[src/rtl/uart_rx_fsm.sv]
// UART receive control FSM: times each bit by oversampled edge count and sequences checker strobes.
// Parity phase is compiled in only when UART_RX_PARITY_EN is defined.
module uart_rx_fsm #(
    parameter int unsigned DATA_WIDTH = 8
) (
    input  logic       clk,
    input  logic       rst,
    input  logic       rx_in,
    input  logic [5:0] prescale,
    input  logic       par_en,
    input  logic       start_glitch,
    input  logic       par_err,
    input  logic       stp_err,
    output logic [5:0] edge_cnt,
    output logic       dat_samp_en,
    output logic       start_chk_en,
    output logic       par_chk_en,
    output logic       stp_chk_en,
    output logic       deser_en,
    output logic       data_valid,
    output logic       frm_err
);

    localparam int unsigned IdxW = (DATA_WIDTH > 1) ? $clog2(DATA_WIDTH) : 1;
    localparam logic [IdxW-1:0] IdxLast = IdxW'(DATA_WIDTH - 1);

    localparam logic [2:0] StIdle   = 3'd0;
    localparam logic [2:0] StStart  = 3'd1;
    localparam logic [2:0] StData   = 3'd2;
`ifdef UART_RX_PARITY_EN
    localparam logic [2:0] StParity = 3'd3;
`endif
    localparam logic [2:0] StStop   = 3'd4;

    logic [2:0]      state_q, state_d;
    logic [5:0]      edge_q, edge_d;
    logic [IdxW-1:0] idx_q, idx_d;
    logic [5:0]      pre_q, pre_d;
    logic            bit_end;
    logic            frame_bad;

    logic            samp_q, samp_d;
    logic            start_chk_q, start_chk_d;
    logic            deser_q, deser_d;
    logic            stp_chk_q, stp_chk_d;
    logic            valid_q, valid_d;
    logic            frm_err_q, frm_err_d;
    logic [5:0]      half_d;
    logic            strobe_d;

`ifdef UART_RX_PARITY_EN
    logic            par_en_q, par_en_d;
    logic            par_bad_q, par_bad_d;
    logic            par_chk_q, par_chk_d;

    assign frame_bad = stp_err | par_bad_q;
`else
    logic            unused_par;

    assign unused_par = par_en ^ par_err;
    assign frame_bad  = stp_err;
`endif

    assign bit_end = (edge_q == pre_q - 6'd1);

    always_comb begin
        state_d   = state_q;
        edge_d    = edge_q;
        idx_d     = idx_q;
        pre_d     = pre_q;
        valid_d   = 1'b0;
        frm_err_d = 1'b0;
`ifdef UART_RX_PARITY_EN
        par_en_d  = par_en_q;
        par_bad_d = par_bad_q;
`endif
        if (state_q != StIdle) begin
            edge_d = bit_end ? 6'd0 : edge_q + 6'd1;
        end

        case (state_q)
            StIdle: begin
                edge_d = 6'd0;
                idx_d  = '0;
                if (!rx_in) begin
                    state_d = StStart;
                    pre_d   = prescale;
`ifdef UART_RX_PARITY_EN
                    par_en_d  = par_en;
                    par_bad_d = 1'b0;
`endif
                end
            end
            StStart: begin
                if (bit_end) begin
                    state_d = start_glitch ? StIdle : StData;
                end
            end
            StData: begin
                if (bit_end) begin
                    if (idx_q == IdxLast) begin
                        idx_d = '0;
`ifdef UART_RX_PARITY_EN
                        state_d = par_en_q ? StParity : StStop;
`else
                        state_d = StStop;
`endif
                    end else begin
                        idx_d = idx_q + 1'b1;
                    end
                end
            end
`ifdef UART_RX_PARITY_EN
            StParity: begin
                if (bit_end) begin
                    par_bad_d = par_err;
                    state_d   = StStop;
                end
            end
`endif
            StStop: begin
                if (bit_end) begin
                    if (frame_bad) begin
                        frm_err_d = 1'b1;
                    end else begin
                        valid_d = 1'b1;
                    end
                    // A start bit already on the line goes straight to START so no cycle is lost.
                    if (!rx_in) begin
                        state_d = StStart;
                        pre_d   = prescale;
`ifdef UART_RX_PARITY_EN
                        par_en_d  = par_en;
                        par_bad_d = 1'b0;
`endif
                    end else begin
                        state_d = StIdle;
                    end
                end
            end
            default: begin
                state_d = StIdle;
                edge_d  = 6'd0;
                idx_d   = '0;
            end
        endcase
    end

    // Strobes are decoded from next-state values so the registered outputs line up with edge_cnt.
    always_comb begin
        half_d      = pre_d >> 1;
        strobe_d    = (state_d != StIdle) && (edge_d == half_d + 6'd2);
        samp_d      = (state_d != StIdle);
        start_chk_d = strobe_d && (state_d == StStart);
        deser_d     = strobe_d && (state_d == StData);
        stp_chk_d   = strobe_d && (state_d == StStop);
`ifdef UART_RX_PARITY_EN
        par_chk_d   = strobe_d && (state_d == StParity);
`endif
    end

    always_ff @(posedge clk or negedge rst) begin
        if (!rst) begin
            state_q     <= StIdle;
            edge_q      <= 6'd0;
            idx_q       <= '0;
            pre_q       <= 6'd0;
            samp_q      <= 1'b0;
            start_chk_q <= 1'b0;
            deser_q     <= 1'b0;
            stp_chk_q   <= 1'b0;
            valid_q     <= 1'b0;
            frm_err_q   <= 1'b0;
        end else begin
            state_q     <= state_d;
            edge_q      <= edge_d;
            idx_q       <= idx_d;
            pre_q       <= pre_d;
            samp_q      <= samp_d;
            start_chk_q <= start_chk_d;
            deser_q     <= deser_d;
            stp_chk_q   <= stp_chk_d;
            valid_q     <= valid_d;
            frm_err_q   <= frm_err_d;
        end
    end

`ifdef UART_RX_PARITY_EN
    always_ff @(posedge clk or negedge rst) begin
        if (!rst) begin
            par_en_q  <= 1'b0;
            par_bad_q <= 1'b0;
            par_chk_q <= 1'b0;
        end else begin
            par_en_q  <= par_en_d;
            par_bad_q <= par_bad_d;
            par_chk_q <= par_chk_d;
        end
    end

    assign par_chk_en = par_chk_q;
`else
    assign par_chk_en = 1'b0;
`endif

    assign edge_cnt     = edge_q;
    assign dat_samp_en  = samp_q;
    assign start_chk_en = start_chk_q;
    assign deser_en     = deser_q;
    assign stp_chk_en   = stp_chk_q;
    assign data_valid   = valid_q;
    assign frm_err      = frm_err_q;

endmodule
[config.mk]
export PLATFORM = ihp-sg13g2
export DESIGN_NAME = uart_rx_fsm
export DESIGN_NICKNAME = d
export VERILOG_FILES = /design/src/rtl/uart_rx_fsm.sv
export SDC_FILE = /design/constraint.sdc
export NUM_CORES = 1
export LEC_CHECK = 0
export BUFFER_PORTS_ARGS = -buffer_cell sg13g2_buf_2
export CAP_MARGIN = 40
export CORE_MARGIN = 20
export CORE_UTILIZATION = 29
export DETAILED_ROUTE_END_ITERATION = 16
export HOLD_SLACK_MARGIN = 0.08
export PLACE_DENSITY = 0.47
export SETUP_SLACK_MARGIN = 0.4
export SLEW_MARGIN = 10
export SYNTH_ARGS = -nofsm -noshare
export SYNTH_HDL_FRONTEND = slang
export SYNTH_SLANG_ARGS = --single-unit
[constraint.sdc]
create_clock -name clk -period 1.7 [get_ports clk]
set_input_delay 0.255 -clock clk [delete_from_list [all_inputs] [get_ports clk]]
set_output_delay 0.255 -clock clk [all_outputs]
set_load 0.03 [all_outputs]
==> results.yml, run 1 <==
run_status:
  status: "complete, but fails checks"
  violations: "negative setup slack"
timing:
  setup_viol: 5
  fmax_mhz: 511
  rsz0062_at_grt: "yes"
  setup_ws_ns: -0.257
  fanout_violations: 0
  fin_skew_ns: 0.00384
  fin_crit_sh: 1.15
  worst_pin_slew_ns: 0.243
  setup-tns-final_ns: -0.894
  slew_viol_final: 0
  period_needed_ns: 1.96
  hold_viol_final: 0
  whs_ns: 0.180
  slew_headroom: 0.903
grt:
  first_global_vias: 1936
  grt_overflow: 0
  grt.busiest_layer: "Metal2"
  use_metal3: 0.0762
  metal4_usage: 0
  antenna_found_initial: 0
  grt_pass1_wl_microns: 11300
  grt.metal2_usage: 0.113
  grt_usage: 0.0462
  grt_max_degree: 9
placement:
  dpl.cell_count: 313
  place_hpwl_microns: 5670
  placed_area_sq_mm: 0.00390
  routabilityCongestion: 0.494
  port_buffers: 22
floorplanning:
  rows: 27
  dieArea_sq_mm: 0.0210
  fp.dieW_microns: 145
  nWellTaps: 0
  ioPinCount: 26
  die_h_microns: 145
  start_util: 0.300
  core_area_sq_mm: 0.0107
setup_path:
  rr_startpoint: "pre_q[2]"
  worstReg2RegEnd: "start_chk_en"
  cp_common_cell: "a221oi_1"
  cp-start-kind: "flip-flop"
  reg2reg_slack_ns: -0.26
  max_stage_delay_ns: 0.20
  critPathKind: "flip-flop to flip-flop"
  worst_ep_arrival_time_ns: 2.04
  path_cells: "buf_8, xor2_1, a221oi_1, or2_1, buf_2, a221oi_1, nand3_1, buf_2, or3_1, a221oi_1, a221oi_1, a221oi_1, buf_2, and2_1"
  required_ns: 1.78
  crit_path_end_kind: "flip-flop"
  reg2reg_depth: 14
  cp_max_fo: 6
  critPathSlowestCell: "dfrbpq_2"
power_and_ir_drop:
  p_comb_frac: 0.576
  seqPwrFrac: 0.345
  clkPwrFrac: 0.079
  intPower_mw: 2.00
  p_sw_mw: 1.06
  p_leak_nw: 419
  ir_worst_vdd_uv: 19800
  p_sw_frac: 0.345
  p_per_area_mw_per_mm2: 719
cts:
  cts_buffer_depth: 2
  clk_latency_ns: 0.20
  clockRootBuffer: "buf_4"
  cts_inserted_buffers: 5
  hold_buffers: 0
  cts_tree: "done"
  clk_pin_slew_worst_paths_ns: 0.05
  htreeDepth: 2
  cts.sinks: 24
synthesis:
  netlist_instances: 224
  syn_nets: 237
  seq_area_frac_synth: 0.368
  synth_ff_type: "dfrbpq_1"
  syn_area_per_cell_sq_um: 14.3
  synth_cell_types: 34
  synth-seq-cells: 24
  yosys_warnings: 1
  synth_area_sq_mm: 0.00320
route:
  final_antenna_net_count: 0
  drtPass1Iterations: 4
  wl_per_cell_microns: 20.8
  drt_iter0_drc: 85
  drc: 0
  wl_microns: 6970
  viasPerCell: 5.51
  vias: 1847
hold_path:
  whs_endpoint: "data_valid"
  hold_path.startpoint: "stp_err"
  holdPathStages: 2
  worst_hold_path_type: "input port to flip-flop"
cells_and_area:
  insertedDiodeCount: 0
  area_delta_synth_final_pct: 33.1
  multi_input_area_sq_mm: 0.00186
  fin_area_sq_mm: 0.00426
  fin_nets: 349
  seq_area_sq_mm: 0.00119
  drive_gt1_frac: 0.227
  stdcell_count: 335
  nFillCells: 708
job:
  drv_cap: 0
## stage by stage
step           setup WS (ns)  total power [mW]   util
2_1_floorplan         -0.106              2.02      -
4_1_cts               -0.253              3.01  0.394
5_1_grt               -0.411              3.26  0.399
3_3_place_gp          -0.264              2.54  0.365
3_5_place_dp          -0.267              2.54  0.365
6_report              -0.257              3.06  0.399
## cells in the final DEF, fill, tap and decap left out, types with 7 or more instances in the layout
cell type,Yosys,layout
buf_1,6,72
buf_2,4,39
nor2_1,25,19
dfrbpq_1,24,16
nor3_1,15,14
nand2_1,15,14
o21ai_1,13,13
nand3_1,11,11
a21oi_1,10,10
xnor2_1,10,10
a221oi_1,9,9
and2_1,9,9
inv_1,8,8
nor2b_1,8,8
dfrbpq_2,0,8
or3_1,7,7
and3_1,7,7
a22oi_1,7,7
buf_4,1,7
## per-layer routing
layer | share of wire | wire [microns]
Metal2 | 0.53 | 3710
Metal3 | 0.45 | 3140
Metal4 | 0.018 | 126
Metal5 | 0 | 0
## critical path, delay by kind of cell (launching register included)
kind | cells | cell delay (ns)
AOI/OAI and AO/OA | 5 | 0.56
xor gates and xnor gates | 1 | 0.10
buffers and inverters | 4 | 0.45
DFF | 1 | 0.20
and+or+nand+nor | 4 | 0.55
## cell type report
type / count / area share
Timing Repair Buffer: 118 / 0.249
Clock buffer: 6 / 0.0188
Multi-Input combinational cell: 177 / 0.438
Sequential cell: 24 / 0.280
Inverter: 9 / 0.0128
Tie cell: 1 / 0.00171
## timing repair
action / in CTS / in global routing
setup buffers: 13 / 3
pin swaps: 5 / 7
resized for setup: 23 / 6
gates cloned: 0 / 0
endpoints found under the setup margin: 22 / 22
## how the worst max path moves through the flow
stage | start | end | slack, ns | depth (start not counted)
finish | pre_q[2] | start_chk_en | -0.26 | 14
global route | pre_q[1] | stp_chk_en | -0.41 | 13
CTS | pre_q[1] | stp_chk_en | -0.25 | 13
detailed placement | pre_q[0] | stp_chk_en | -0.27 | 11
global placement | pre_q[2] | stp_chk_en | -0.26 | 14
floorplan | edge_cnt[0] | deser_en | -0.11 | 12
## cell families (layout without fill, tap and decap cells)
group / after synthesis / in the layout / synth area share
simple gates: 113 / 113 / 0.323
compound gates: 44 / 44 / 0.151
flops: 24 / 24 / 0.368
buf+inv: 22 / 133 / 0.0613
xor+xnor: 16 / 16 / 0.0726
mux: 4 / 4 / 0.0227
other cells: 1 / 1 / 0.00227
## power groups by stage
stage | clock (mW) | combinational [mW] | sequential, mW
4_1_cts | 0.250 | 1.70 | 1.06
3_3_place_gp | 0 | 1.47 | 1.06
2_1_floorplan | 0 | 0.895 | 1.12
5_1_grt | 0.266 | 1.93 | 1.07
3_5_place_dp | 0 | 1.47 | 1.06
6_report | 0.243 | 1.76 | 1.06
## flip-flops by register name, summed over array words and instances (netlist names)
register      count
dat_samp_en       1
data_valid        1
deser_en          1
edge_cnt          6
frm_err           1
idx_q             3
pre_q             6
start_chk_en      1
state_q           3
stp_chk_en        1
## cell usage after synthesis (8+ instances only)
cell type / instances / area [sq um]
nor2_1: 25 / 181
inv_1: 8 / 43.5
xnor2_1: 10 / 145
nor2b_1: 8 / 72.6
and2_1: 9 / 81.6
nand3_1: 11 / 99.8
nor3_1: 15 / 136
dfrbpq_1: 24 / 1180
nand2_1: 15 / 109
a221oi_1: 9 / 131
a21oi_1: 10 / 90.7
o21ai_1: 13 / 118
Note: power is estimated with default switching activity, not from simulation.
==> inputs of run 2 (changes only) <==
--- a/config.mk
+++ b/config.mk
@@ -12,6 +12,7 @@
 export DETAILED_ROUTE_END_ITERATION = 16
 export HOLD_SLACK_MARGIN = 0.08
 export PLACE_DENSITY = 0.47
+export RECOVER_POWER = 100
 export SETUP_SLACK_MARGIN = 0.4
 export SLEW_MARGIN = 10
 export SYNTH_ARGS = -nofsm -noshare
==> results.yml, run 2 (synthesis results as in run 1) <==
floorplanning:
  nWellTaps: 0
  dieArea_sq_mm: 0.0210
  core_area_sq_mm: 0.0107
  die_h_microns: 145
  start_util: 0.300
  rows: 27
  fp.dieW_microns: 145
  ioPinCount: 26
timing:
  worst_pin_slew_ns: 0.235
  setup-tns-final_ns: -0.971
  slew_viol_final: 0
  fin_skew_ns: 0.00442
  period_needed_ns: 1.96
  whs_ns: 0.180
  setup_viol: 5
  fanout_violations: 0
  slew_headroom: 0.906
  rsz0062_at_grt: "yes"
  fmax_mhz: 511
  fin_crit_sh: 1.15
  setup_ws_ns: -0.257
  hold_viol_final: 0
setup_path:
  cp_max_fo: 6
  worstReg2RegEnd: "start_chk_en"
  required_ns: 1.78
  critPathLaunch: "pre_q[1]"
  reg2reg_slack_ns: -0.26
  crit_path_end: "start_chk_en"
  worst_ep_arrival_time_ns: 2.04
  crit_path_end_kind: "flip-flop"
  rr_startpoint: "pre_q[1]"
  cp-start-kind: "flip-flop"
  reg2reg_depth: 13
  critPathKind: "flip-flop to flip-flop"
grt:
  antenna_found_initial: 0
  first_global_vias: 1936
  grt_pass1_wl_microns: 11300
  grt_overflow: 0
  grt_usage: 0.0462
  grt_max_degree: 9
placement:
  place_hpwl_microns: 5670
  pre_cts_slack_ns: -0.267
  placed_area_sq_mm: 0.00390
  port_buffers: 22
  routabilityCongestion: 0.494
run_status:
  status: "complete, but fails checks"
  violations: "negative setup slack"
power_and_ir_drop:
  p_comb_frac: 0.560
  p_sw_frac: 0.352
  clkPwrFrac: 0.082
  seqPwrFrac: 0.358
  ir_worst_vdd_uv: 7510
  p_sw_mw: 1.04
  p_per_area_mw_per_mm2: 707
  p_leak_nw: 420
  intPower_mw: 1.91
cells_and_area:
  final_cell_mix: "90 x buf_1, 24 x buf_2, 19 x nor2_1, 16 x dfrbpq_1, 15 x nor3_1"
  post-route-util: 0.391
  final_common_cell: "buf_1"
  area_delta_synth_final_pct: 30.5
  fin_area_sq_mm: 0.00417
  drive_gt1_frac: 0.170
  insertedDiodeCount: 0
  fin_nets: 349
cts:
  cts_inserted_buffers: 5
  cts_buffer_depth: 2
  clockRootBuffer: "buf_4"
  hold_buffers: 0
  htreeDepth: 2
  clk_pin_slew_worst_paths_ns: 0.05
  cts_tree: "done"
  cts.sinks: 24
  clk_latency_ns: 0.20
route:
  wl_per_cell_microns: 20.7
  drc: 0
  final_antenna_net_count: 0
  wl_microns: 6940
  drt_iter0_drc: 64
  vias: 1827
  drtPass1Iterations: 4
  viasPerCell: 5.45
job:
  drv_cap: 0
hold_path:
  worst_hold_path_type: "input port to flip-flop"
-- run 2: worst min path at each step --
| stage | depth (start not counted) | slack, ns | to | startpoint |
|---|---|---|---|---|
| 3_5_place_dp | 2 | 0.32 | idx_q[2] | idx_q[2] |
| 5_1_grt | 2 | 0.17 | data_valid | stp_err |
| 6_report | 2 | 0.18 | data_valid | stp_err |
| 4_1_cts | 2 | 0.17 | data_valid | stp_err |
| 2_1_floorplan | 2 | 0.29 | idx_q[2] | idx_q[2] |
| 3_3_place_gp | 2 | 0.32 | idx_q[2] | idx_q[2] |
-- run 2: power groups by stage --
stage	Sequential [mW]	Combinational, mW	Clock, mW
after floorplan	1.12	0.895	0
after global placement	1.06	1.47	0
after detailed placement	1.06	1.47	0
after CTS	1.06	1.70	0.250
after global routing	1.07	1.82	0.266
final	1.06	1.65	0.242
-- run 2: routing by layer --
layer	vias to the layer above	GRT usage	wire length, microns
Metal1	1022	-	-
Metal2	793	0.113	3760
Metal3	12	0.0762	3140
Metal4	0	0	48
Metal5	-	0	0
-- run 2: layout make-up --
cell class                 instances  area, sq um
fill                             718         6510
multi-input combinational        177         1860
sequential                        24         1190
timing repair buffer             118          985
clock buffer                       6         79.8
inverter                           9         54.4
tie                                1         7.26
-- run 2: what timing repair did --
action / CTS / global route
endpoints found under the hold margin: 0 / 0
pin swaps: 5 / 7
setup buffers: 13 / 3
setup endpoints to repair: 22 / 22
gates resized for setup: 23 / 6
-- run 2: per-stage QoR --
stage / instances / total power [mW]
floorplan: 224 / 2.02
global placement: 313 / 2.54
detailed placement: 313 / 2.54
CTS: 332 / 3.01
global route: 335 / 3.15
finish: 335 / 2.95
-- run 2: worst max-delay path, stage by stage, from the launching register on --
cell      delay [ns]
dfrbpq_2        0.20
or3_1           0.22
mux2_1          0.15
a221oi_1        0.15
a221oi_1        0.07
buf_2           0.12
buf_2           0.09
a22oi_1         0.12
buf_1           0.11
nand4_1         0.11
a21o_1          0.14
a221oi_1        0.16
buf_2           0.13
and2_1          0.08
